## config.mk

```make
export PLATFORM = asap7
export DESIGN_NAME = program_loader
export DESIGN_NICKNAME = d
export VERILOG_FILES = /design/src/rtl/program_loader.sv
export SDC_FILE = /design/constraint.sdc
export NUM_CORES = 1
export LEC_CHECK = 0
export ABC_AREA = 1
export BUFFER_PORTS_ARGS = -buffer_cell BUFx2_ASAP7_75t_R
export CAP_MARGIN = 10
export CORE_ASPECT_RATIO = 1.25
export CORE_UTILIZATION = 34
export CORNER = BC
export DETAILED_ROUTE_END_ITERATION = 7
export SETUP_SLACK_MARGIN = 5.0
export SLEW_MARGIN = 20
export SYNTH_ARGS = -nofsm -noshare
export SYNTH_HDL_FRONTEND = slang
export SYNTH_SLANG_ARGS = --single-unit
```

## constraint.sdc

```tcl
# times in ps, capacitances in fF
create_clock -name clk -period 325 [get_ports clk]
set_input_delay 65 -clock clk [delete_from_list [all_inputs] [get_ports clk]]
set_output_delay 65 -clock clk [all_outputs]
set_load 1 [all_outputs]
```

## src/rtl/program_loader.sv

```systemverilog
// Boot-time loader: packs a little-endian byte stream into 32-bit words and writes them into program memory.
// Optional trailing XOR checksum byte is enabled by defining PROGRAM_LOADER_CHECKSUM_EN.
module program_loader #(
  parameter int          MEMORY_DEPTH = 256,
  parameter logic [31:0] BASE_ADDR    = 32'h0040_0000
) (
  input  logic        clk,
  input  logic        reset,
  input  logic        start_i,
  input  logic [7:0]  byte_i,
  input  logic        byte_valid_i,
  output logic        byte_ready_o,
  output logic        mem_we_o,
  output logic [31:0] mem_addr_o,
  output logic [31:0] mem_wdata_o,
  output logic        cpu_reset_o,
  output logic        busy_o,
  output logic        done_o,
  output logic        error_o,
  output logic [15:0] word_count_o
);

  typedef enum logic [2:0] {
    S_IDLE, S_LEN0, S_LEN1, S_DATA, S_WRITE, S_CHK, S_DONE, S_ERROR
  } state_t;

  localparam logic [16:0] DEPTH_W = 17'(MEMORY_DEPTH);

  state_t      state_q;
  logic [15:0] len_q;
  logic [1:0]  idx_q;
  logic [31:0] word_q;
  logic [15:0] count_q;
  logic        ready_q, we_q, cpu_rst_q, busy_q, done_q, error_q;
  logic [31:0] addr_q, wdata_q;
`ifdef PROGRAM_LOADER_CHECKSUM_EN
  logic [7:0]  chk_q;
`endif

  logic        xfer;
  logic [15:0] len_d;
  logic [15:0] count_d;

  always_comb begin
    xfer    = byte_valid_i && ready_q;
    len_d   = {byte_i, len_q[7:0]};
    count_d = count_q + 16'd1;
  end

  // Outputs are registered alongside the state, so each transition sets the
  // output values the destination state must present.
  always_ff @(posedge clk or negedge reset) begin
    if (!reset) begin
      state_q   <= S_IDLE;
      len_q     <= '0;
      idx_q     <= '0;
      word_q    <= '0;
      count_q   <= '0;
      ready_q   <= 1'b0;
      we_q      <= 1'b0;
      cpu_rst_q <= 1'b0;
      busy_q    <= 1'b0;
      done_q    <= 1'b0;
      error_q   <= 1'b0;
      addr_q    <= BASE_ADDR;
      wdata_q   <= '0;
`ifdef PROGRAM_LOADER_CHECKSUM_EN
      chk_q     <= '0;
`endif
    end else begin
      we_q <= 1'b0;
      case (state_q)
        S_IDLE, S_DONE, S_ERROR: begin
          if (start_i) begin
            state_q   <= S_LEN0;
            ready_q   <= 1'b1;
            busy_q    <= 1'b1;
            done_q    <= 1'b0;
            error_q   <= 1'b0;
            cpu_rst_q <= 1'b0;
            count_q   <= '0;
            idx_q     <= '0;
`ifdef PROGRAM_LOADER_CHECKSUM_EN
            chk_q     <= '0;
`endif
          end
        end
        S_LEN0: begin
          if (xfer) begin
            len_q[7:0] <= byte_i;
            state_q    <= S_LEN1;
          end
        end
        S_LEN1: begin
          if (xfer) begin
            len_q <= len_d;
            if (len_d == 16'd0) begin
`ifdef PROGRAM_LOADER_CHECKSUM_EN
              state_q   <= S_CHK;
`else
              state_q   <= S_DONE;
              ready_q   <= 1'b0;
              busy_q    <= 1'b0;
              done_q    <= 1'b1;
              cpu_rst_q <= 1'b1;
`endif
            end else if ({1'b0, len_d} > DEPTH_W) begin
              state_q <= S_ERROR;
              ready_q <= 1'b0;
              busy_q  <= 1'b0;
              error_q <= 1'b1;
            end else begin
              state_q <= S_DATA;
              idx_q   <= '0;
            end
          end
        end
        S_DATA: begin
          if (xfer) begin
            word_q[{idx_q, 3'b000} +: 8] <= byte_i;
            idx_q <= idx_q + 2'd1;
`ifdef PROGRAM_LOADER_CHECKSUM_EN
            chk_q <= chk_q ^ byte_i;
`endif
            if (idx_q == 2'd3) begin
              state_q <= S_WRITE;
              ready_q <= 1'b0;
              we_q    <= 1'b1;
              addr_q  <= BASE_ADDR + {14'd0, count_q, 2'b00};
              wdata_q <= {byte_i, word_q[23:0]};
            end
          end
        end
        S_WRITE: begin
          count_q <= count_d;
          if (count_d == len_q) begin
`ifdef PROGRAM_LOADER_CHECKSUM_EN
            state_q   <= S_CHK;
            ready_q   <= 1'b1;
`else
            state_q   <= S_DONE;
            busy_q    <= 1'b0;
            done_q    <= 1'b1;
            cpu_rst_q <= 1'b1;
`endif
          end else begin
            state_q <= S_DATA;
            ready_q <= 1'b1;
          end
        end
`ifdef PROGRAM_LOADER_CHECKSUM_EN
        S_CHK: begin
          if (xfer) begin
            ready_q <= 1'b0;
            busy_q  <= 1'b0;
            if (byte_i == chk_q) begin
              state_q   <= S_DONE;
              done_q    <= 1'b1;
              cpu_rst_q <= 1'b1;
            end else begin
              state_q <= S_ERROR;
              error_q <= 1'b1;
            end
          end
        end
`endif
        default: begin
          state_q <= S_IDLE;
          ready_q <= 1'b0;
          busy_q  <= 1'b0;
        end
      endcase
    end
  end

  assign byte_ready_o = ready_q;
  assign mem_we_o     = we_q;
  assign mem_addr_o   = addr_q;
  assign mem_wdata_o  = wdata_q;
  assign cpu_reset_o  = cpu_rst_q;
  assign busy_o       = busy_q;
  assign done_o       = done_q;
  assign error_o      = error_q;
  assign word_count_o = count_q;

endmodule
```

==> results.sh, run 1 <==
export IMPL_critical_path_cell_chain="NOR2x2, NAND2x2, NOR2x2, AOI21x1, INVx2, AOI21x1, NOR2x1, NAND2x1, NOR2x1, NAND2x1, OAI21x1, AO21x1, NAND2x1"
export IMPL_cp_start_kind="flop"
export IMPL_grt_use_total_pct=6.885
export IMPL_timing_hold_ws_ps=12.27
export IMPL_worst_endpoint_arrival_ps=334
export IMPL_synthesis_area_um2=90.02
export IMPL_number_of_global_route_vias_before_repair=5696
export IMPL_post_synth_top_area_fraction_pct=48.01
export IMPL_synth_distinct_cells=29
export IMPL_grt_pass1_wl_um=2924
export IMPL_r2r_start="word_count_o[0]"
export IMPL_place_hpwl_um=1405
export IMPL_final_period_utilization_pct=87.52
export IMPL_synth_cells=664
export IMPL_cpPeakStageDelay_ps=61
export IMPL_first_pass_iters=4
export IMPL_critical_path_most_common_cell="NAND2x1"
export IMPL_layout_area_overhead_vs_synth_pct=20.34
export IMPL_capturing_element_type_of_the_critical_path="flop"
export IMPL_setup_tns_final_ps=0
export IMPL_sw_frac_of_total_pct=35.27
export IMPL_status="finished clean"
export IMPL_drt_initial_drc_count=141
export IMPL_n_antenna_cell=0
export IMPL_drc=0
export IMPL_grt_overflow=0
export IMPL_insertion_delay_ps=62
export IMPL_boundaryPins=98
export IMPL_worstRegToRegCells=13
export IMPL_synth_seq_cells=114
export IMPL_number_of_fillers_in_the_final_layout=1382
export IMPL_finalWorstPathRequiredPeriod_ps=284.4
export IMPL_ys_top_cells_by_area="DFFASRHQNx1, NOR2x1, AO21x1, INVx1, NAND2x1"
export IMPL_cellInternalPower_mw=1.503
export IMPL_synth_async_reset_ratio_pct=100.0
export IMPL_tritoncts_num_sinks=114
export IMPL_dieWidth_um=16.55
export IMPL_fp_dieH_um=20.19
export IMPL_power_density_nw_per_um2=21440
export IMPL_post_route_util_pct=41.23
export IMPL_placeableCoreArea_um2=262.8
export IMPL_layout_cells_non_filler=1005
export IMPL_worstHoldPathType="in2async"
export IMPL_postCtsSetupRepairBufs=0
export IMPL_tightest_slew_ps=115.2
export IMPL_worst_clock_skew_ps=4.110
export IMPL_worst_path_max_fanout=7
export IMPL_layout_drive_gt1_share_pct=21.35
export IMPL_cts_max_path_buffers=2
export IMPL_crit_slowest_cell="DFFASRHQNx1"
export IMPL_yosys_most_used_dff="DFFASRHQNx1"
export IMPL_power_leakage_nw=53.97
export IMPL_report_final_slew_viol_count=0
export IMPL_total_switching_power_mw=0.8192
export IMPL_io_buffers=81
export IMPL_tritoncts_num_buffers=17
export IMPL_design_area_um2=108.3
export IMPL_power_sequential_fraction_pct=36.4
export IMPL_timing_reg2reg_setup_slack_ps=41
export IMPL_fmax_mhz=3516
export IMPL_r2r_end="busy_o"
export IMPL_timing_critical_path_required_ps=374
export IMPL_totalWireLength_um=1863
export IMPL_wire_per_inst_um=1.854
export IMPL_placed_instances=973
export IMPL_yosys_cell_count_top_type="INVx1"
export IMPL_synthesis_yosys_warnings=1
export IMPL_setup_repair_after_global_routing_missed_its_margin="false"
export IMPL_post_dp_cell_area_um2=103.2
export IMPL_detail_route_vias_per_cell=6.063
export IMPL_synth_cells_most_frequent="INVx1, DFFASRHQNx1, NOR2x1"
export IMPL_synth_top_cell_by_area="DFFASRHQNx1"
export IMPL_power_frac_comb_pct=36.3
export IMPL_initial_utilization_pct=34.26
export IMPL_syn_mean_instance_area_um2=0.1356
export IMPL_setup_viol_count_final=0
export IMPL_cts_htree_levels=4
export IMPL_placement_rows=67
export IMPL_clock_root_buffer="BUFx4"
export IMPL_clock_pin_slew_on_the_worst_setup_and_hold_paths_ps=11
export IMPL_max_cap_viol_count=0
export IMPL_timing_setup_critical_path_class="reg2reg"
export IMPL_gp_congestion=0.5490
export IMPL_hold_violations=0
export IMPL_slew_limit_headroom_pct=64.00
export IMPL_cts_tree="built"
export IMPL_clock_share_of_power_pct=27.2
export IMPL_die_area_um2=334.2
export IMPL_seq_area_frac_synth_pct=48.01
export IMPL_num_vias=6093
export IMPL_drt_antenna_violating_nets=0
export IMPL_cts_hold_fix_buffers=0
export IMPL_maximum_number_of_pins_on_one_net_before_global_route_repair=35
export IMPL_cts_resized=0
export IMPL_finalNetCount=870
export IMPL_max_vdd_ir_drop_mv=4.256
-- kinds of logic after synthesis --
logic type / share of synthesized area (%)
XOR/XNOR: 2.316
flip-flops: 48.01
AO/OA/AOI/OAI: 17.17
AND/OR/NAND/NOR: 22.38
buffers and inverters: 10.03
other: 0.09718
-- layout by cell type (no fill, tap or decap), types with 16 or more instances in the layout --
cell type,netlist,routed
INVx1,126,126
TIEHIx1,1,115
DFFASRHQNx1,114,114
NOR2x1,99,99
BUFx2,40,82
AO21x1,74,74
NAND2x1,54,54
OA21x2,28,28
OAI21x1,19,19
BUFx10,0,16
-- flip-flops by register name, summed over array words and instances (netlist names), 2 cells and up --
signal	flops
state_q	3
idx_q	2
len_q	16
word_count_o	16
mem_wdata_o	32
word_q	24
mem_addr_o	16
-- per-layer routing --
| metal | share of wire, % | GRT usage [%] | routed length, um | vias to the layer above |
|---|---|---|---|---|
| M1 | - | - | - | 2318 |
| M5 | 4.2 | 2.489 | 79 | 0 |
| M7 | 0 | 0 | 0 | - |
| M4 | 5.6 | 1.781 | 104 | 90 |
| M2 | 38 | 14.53 | 703 | 3425 |
| M6 | 0 | 0 | 0 | 0 |
| M3 | 52 | 14.69 | 976 | 260 |
-- area by class of cell --
cell class                 count  area [um2]  area share, %
multi-input combinational    374       37.70          34.80
inverter                     132       5.861          5.411
clock inverter                10      0.8602         0.7941
sequential                   114       43.22          39.89
clock buffer                  22       4.316          3.984
timing repair buffer          89       6.780          6.258
tap                          134       3.907          3.607
tie                          130       5.686          5.249
-- worst max path at each step --
| stage | start | slack, ps | end | cells past startpoint |
|---|---|---|---|---|
| floorplan | word_count_o[4] | 67 | busy_o | 13 |
| global placement | word_count_o[0] | 47 | busy_o | 13 |
| detailed placement | word_count_o[0] | 43 | busy_o | 13 |
| CTS | word_count_o[0] | 42 | busy_o | 13 |
| global route | word_count_o[0] | 30 | busy_o | 13 |
| finish | word_count_o[0] | 41 | busy_o | 13 |
-- power by group through the flow --
stage / clock network [mW] / logic [mW] / registers (mW)
3_5_place_dp: 0 / 0.844 / 0.857
6_report: 0.632 / 0.844 / 0.846
4_1_cts: 0.639 / 0.848 / 0.847
5_1_grt: 0.659 / 0.891 / 0.856
2_1_floorplan: 0 / 0.710 / 0.831
3_3_place_gp: 0 / 0.842 / 0.856
-- critical path, delay by kind of cell, from the launching register on --
family,cells,cell delay [ps]
simple gates,8,131
compound gates,4,66
flops,1,61
buf+inv,1,8
-- per-stage QoR --
stage,power (mW),setup WS (ps)
after detailed placement,1.701,43.46
final,2.323,40.57
after global placement,1.698,46.80
after global routing,2.406,29.61
after floorplan,1.540,66.66
after CTS,2.335,42.36
Power figures use the tool's default switching activity.
==> run 2: changes to the inputs <==
--- a/config.mk
+++ b/config.mk
@@ -12,4 +12,5 @@
 export CORE_UTILIZATION = 34
 export CORNER = BC
+export CTS_CLUSTER_SIZE = 16
 export DETAILED_ROUTE_END_ITERATION = 7
 export SETUP_SLACK_MARGIN = 5.0
==> constraint.sdc (replaced) <==
# times in ps, capacitances in fF
create_clock -name clk -period 325 [get_ports clk]
set_input_delay 48.75 -clock clk [delete_from_list [all_inputs] [get_ports clk]]
set_output_delay 48.75 -clock clk [all_outputs]
set_load 1 [all_outputs]
==> results.sh, run 2 (synthesis gave the netlist of run 1 again) <==
export IMPL_tritoncts_num_sinks=114
export IMPL_hold_violations=0
export IMPL_fp_dieH_um=20.19
export IMPL_finalNetCount=872
export IMPL_worst_path_max_fanout=7
export IMPL_num_vias=6001
export IMPL_status="finished clean"
export IMPL_slew_limit_headroom_pct=64.83
export IMPL_wl_m3_um=979
export IMPL_drt_antenna_violating_nets=0
export IMPL_first_pass_iters=4
export IMPL_totalWireLength_um=1850
export IMPL_cts_max_path_buffers=2
export IMPL_initial_utilization_pct=34.26
export IMPL_layout_drive_gt1_share_pct=21.44
export IMPL_cp_start_kind="flop"
export IMPL_setup_repair_after_global_routing_missed_its_margin="false"
export IMPL_number_of_global_route_vias_before_repair=5653
export IMPL_drc=0
export IMPL_wire_per_inst_um=1.839
export IMPL_design_area_um2=108.5
export IMPL_insertion_delay_ps=62
export IMPL_detail_route_vias_per_cell=5.965
export IMPL_post_dp_cell_area_um2=103.4
export IMPL_maximum_number_of_pins_on_one_net_before_global_route_repair=47
export IMPL_setup_viol_count_final=0
export IMPL_final_cell_mix="INVx1, TIEHIx1, DFFASRHQNx1"
export IMPL_fmax_mhz=3502
export IMPL_placement_rows=67
export IMPL_most_common_cell_after_layout_fill_and_taps_aside="INVx1"
export IMPL_worst_endpoint_arrival_ps=332
export IMPL_m2_length_um=685
export IMPL_max_cap_viol_count=0
export IMPL_io_buffers=81
export IMPL_detailroute_wirelength_m4_um=108
export IMPL_power_leakage_nw=54.18
export IMPL_timing_setup_critical_path_class="reg2reg"
export IMPL_gp_congestion=0.5435
export IMPL_worstRegToRegCells=13
export IMPL_place_hpwl_um=1393
export IMPL_hold_depth=3
export IMPL_drt_initial_drc_count=152
export IMPL_layout_area_overhead_vs_synth_pct=20.54
export IMPL_cts_tree="built"
export IMPL_timing_critical_path_required_ps=372
export IMPL_finalWorstPathRequiredPeriod_ps=285.6
export IMPL_final_period_utilization_pct=87.87
export IMPL_tightest_slew_ps=112.5
export IMPL_placeableCoreArea_um2=262.8
export IMPL_grt_pass1_wl_um=2893
export IMPL_number_of_fillers_in_the_final_layout=1364
export IMPL_cts_htree_levels=4
export IMPL_grt_overflow=0
export IMPL_clock_pin_slew_on_the_worst_setup_and_hold_paths_ps=10
export IMPL_capturing_element_type_of_the_critical_path="flop"
export IMPL_boundaryPins=98
export IMPL_worst_clock_skew_ps=4.199
export IMPL_power_density_nw_per_um2=21290
export IMPL_report_final_slew_viol_count=0
export IMPL_max_vdd_ir_drop_mv=4.634
export IMPL_clock_root_buffer="BUFx4"
export IMPL_grt_use_total_pct=6.808
export IMPL_worstHoldPathType="in2reg"
export IMPL_tritoncts_num_buffers=17
export IMPL_setup_tns_final_ps=0
export IMPL_die_area_um2=334.2
export IMPL_n_antenna_cell=0
export IMPL_cts_resized=0
export IMPL_dieWidth_um=16.55
export IMPL_number_of_flip_flops_under_the_largest_register_name=32
run 2: cell types whose count changed in the layout (fill, tap and decap cells not counted), sizes merged:
| cell | delta |
|---|---|
| INV | -3 |
| BUF | +4 |
run 2: layout make-up:
type | count | area, um2 | area share (%)
sequential | 114 | 43.22 | 39.83
clock inverter | 7 | 0.5686 | 0.5241
tap | 134 | 3.907 | 3.601
multi-input combinational | 374 | 37.70 | 34.75
inverter | 132 | 5.861 | 5.402
tie | 130 | 5.686 | 5.241
clock buffer | 24 | 4.505 | 4.152
timing repair buffer | 91 | 7.057 | 6.504
run 2: worst max-delay path, stage by stage, from the launching register on:
cell	delay, ps
DFFASRHQNx1	61
NOR2x2	25
NAND2x2	29
NOR2x2	20
AOI21x1	18
INVx2	8
AOI21x1	10
NOR2x1	13
NAND2x1	13
NOR2x1	9
NAND2x1	14
OAI21x1	16
AO21x1	23
NAND2x1	8
run 2: power by group:
part	leakage [nW]	switching, mW	internal (mW)
registers	13.2	0.136	0.711
clock network	4.62	0.228	0.392
logic	36.4	0.437	0.406
run 2: layer usage:
| metal | track usage, % | part of all wire, % |
|---|---|---|
| M2 | 14.02 | 37 |
| M3 | 14.65 | 53 |
| M4 | 2.023 | 5.8 |
| M5 | 2.393 | 4.2 |
| M6 | 0 | 0 |
| M7 | 0 | 0 |
run 2: worst paths after layout:
check                                start          endpoint  slack [ps]
max                        word_count_o[0]            busy_o          39
min                                start_i            done_o           6
max reg2reg                word_count_o[0]            busy_o          39
min reg2reg                         done_o            done_o          41
max in group asynchronous            reset  word_count_o[11]         228
min in group asynchronous            reset          mem_we_o          12
run 2: metrics by stage:
step	worst slack [ps]	util, %	std cells	total power, mW	hold slack, ps
2_1_floorplan	66.66	-	792	1.540	31.85
3_3_place_gp	47.04	39.33	974	1.699	41.06
3_5_place_dp	43.89	39.33	974	1.701	40.40
4_1_cts	40.19	41.29	1006	2.328	2.018
5_1_grt	27.28	41.29	1006	2.396	2.099
6_report	39.44	41.29	1006	2.310	6.301
run 2: repair_timing:
| action | CTS | global route |
|---|---|---|
| hold buffers | 1 | 0 |
| setup buffers | 0 | 0 |
| hold endpoints to repair | 5 | 0 |
==> run 3: changes to the inputs <==
MAX_ROUTING_LAYER = M5   (was not set)
==> results.sh, run 3 (synthesis gave the netlist of run 1 again) <==
export IMPL_placeableCoreArea_um2=262.8
export IMPL_power_leakage_nw=54.29
export IMPL_setup_repair_after_global_routing_missed_its_margin="false"
export IMPL_drt_antenna_violating_nets=0
export IMPL_cts_max_path_buffers=2
export IMPL_final_cell_mix="INVx1, TIEHIx1, DFFASRHQNx1"
export IMPL_number_of_global_route_vias_before_repair=5594
export IMPL_footprint_of_the_multi_input_gates_um2=37.70
export IMPL_max_cap_viol_count=0
export IMPL_tritoncts_num_buffers=17
export IMPL_power_density_nw_per_um2=21360
export IMPL_area_sequential_um2=43.22
export IMPL_detail_route_vias_per_cell=5.929
export IMPL_number_of_fillers_in_the_final_layout=1379
export IMPL_hold_depth=2
export IMPL_finalWorstPathRequiredPeriod_ps=286.3
export IMPL_status="finished clean"
export IMPL_capturing_element_type_of_the_critical_path="flop"
export IMPL_layout_area_overhead_vs_synth_pct=20.65
export IMPL_timing_critical_path_required_ps=371
export IMPL_wire_per_inst_um=1.831
export IMPL_timing_critical_path_max_delay_family="simple AND/OR/NAND/NOR gates"
export IMPL_fp_dieH_um=20.19
export IMPL_r2r_start="word_count_o[0]"
export IMPL_finalNetCount=872
export IMPL_dieWidth_um=16.55
export IMPL_most_common_cell_after_layout_fill_and_taps_aside="INVx1"
export IMPL_timing_setup_critical_path_class="reg2reg"
export IMPL_n_antenna_cell=0
export IMPL_place_hpwl_um=1395
export IMPL_worst_path_max_fanout=7
export IMPL_post_route_worst_setup_slack_ps=38.75
export IMPL_critical_path_most_common_cell="NAND2x1"
export IMPL_holdPathEnd="word_q[13]"
export IMPL_placement_rows=67
export IMPL_cpPeakStageDelay_ps=61
export IMPL_slew_limit_headroom_pct=64.27
export IMPL_max_vdd_ir_drop_mv=4.993
export IMPL_grt_pass1_wl_um=2910
export IMPL_tightest_slew_ps=114.3
export IMPL_report_final_slew_viol_count=0
export IMPL_timing_reg2reg_setup_slack_ps=39
export IMPL_layout_drive_gt1_share_pct=21.53
export IMPL_worstPathBufferInverterCount=1
export IMPL_num_vias=5970
export IMPL_clock_root_buffer="BUFx4"
export IMPL_clock_pin_slew_on_the_worst_setup_and_hold_paths_ps=11
export IMPL_crit_slowest_cell="DFFASRHQNx1"
export IMPL_placement_setup_worst_slack_ps=43.62
export IMPL_worstRegToRegCells=13
export IMPL_initial_utilization_pct=34.26
export IMPL_hold_violations=0
export IMPL_setup_tns_final_ps=0
export IMPL_maximum_number_of_pins_on_one_net_before_global_route_repair=47
export IMPL_tritoncts_num_sinks=114
export IMPL_number_of_flip_flops_under_the_largest_register_name=32
export IMPL_worstHoldStart="byte_i[5]"
export IMPL_worst_endpoint_arrival_ps=332
export IMPL_timing_hold_ws_ps=5.915
export IMPL_critical_path_cell_chain="NOR2x2, NAND2x2, NOR2x2, AOI21x1, INVx2, AOI21x1, NOR2x1, NAND2x1, NOR2x1, NAND2x1, OAI21x1, AO21x1, NAND2x1"
export IMPL_totalWireLength_um=1844
export IMPL_worstHoldPathType="in2reg"
export IMPL_gp_congestion=0.5928
export IMPL_drc=0
export IMPL_setup_viol_count_final=0
export IMPL_boundaryPins=98
export IMPL_io_buffers=81
export IMPL_first_pass_iters=4
export IMPL_grt_overflow=0
export IMPL_r2r_end="busy_o"
export IMPL_cts_htree_levels=4
export IMPL_worst_clock_skew_ps=3.557
export IMPL_cts_tree="built"
export IMPL_die_area_um2=334.2
export IMPL_final_period_utilization_pct=88.08
export IMPL_cp_start_kind="flop"
export IMPL_grt_use_total_pct=8.889
export IMPL_drt_initial_drc_count=106
export IMPL_insertion_delay_ps=62
export IMPL_fmax_mhz=3493
-- run 3: how the worst max path moves through the flow --
stage,start,endpoint,slack [ps],cells after the start
after floorplan,word_count_o[4],busy_o,67,13
after global placement,word_count_o[0],busy_o,47,13
after detailed placement,word_count_o[0],busy_o,44,13
after CTS,word_count_o[0],busy_o,39,13
after global routing,word_count_o[0],busy_o,24,13
final,word_count_o[0],busy_o,39,13
-- run 3: through the flow --
stage	instances	util, %	cell area (um2)	total power [mW]
2_1_floorplan	792	-	95.62	1.540
3_3_place_gp	974	39.33	103.4	1.699
3_5_place_dp	974	39.33	103.4	1.701
4_1_cts	1007	41.33	108.6	2.337
5_1_grt	1007	41.33	108.6	2.406
6_report	1007	41.33	108.6	2.320
-- run 3: timing repair --
action | 4_1_cts | 5_1_grt
gates resized for setup | 0 | 0
hold buffers | 1 | 0
setup buffers | 0 | 0
hold endpoints to repair | 1 | 0
-- run 3: cell type report --
class                   instances  share of cell area (%)
flip-flops and latches        114                   39.79
multi-input cells             374                   34.72
repair buffers                 91                   6.498
inverters                     132                   5.397
tie cells                     130                   5.236
clock buffers                  22                   3.974
well taps                     134                   3.598
clock inverters                10                  0.7921
-- run 3: routing by layer --
metal  global-route usage (%)  vias up  wire length [um]
M1                          -     2322                 -
M2                      14.44     3316               696
M3                      14.73      250               974
M4                      1.619       82                96
M5                      2.393        0                75
M6                          -        0                 0
M7                          -        -                 0
-- run 3: report_power, final --
part | internal, mW | switching [mW]
Sequential | 0.710 | 0.136
Clock | 0.388 | 0.245
Combinational | 0.406 | 0.435
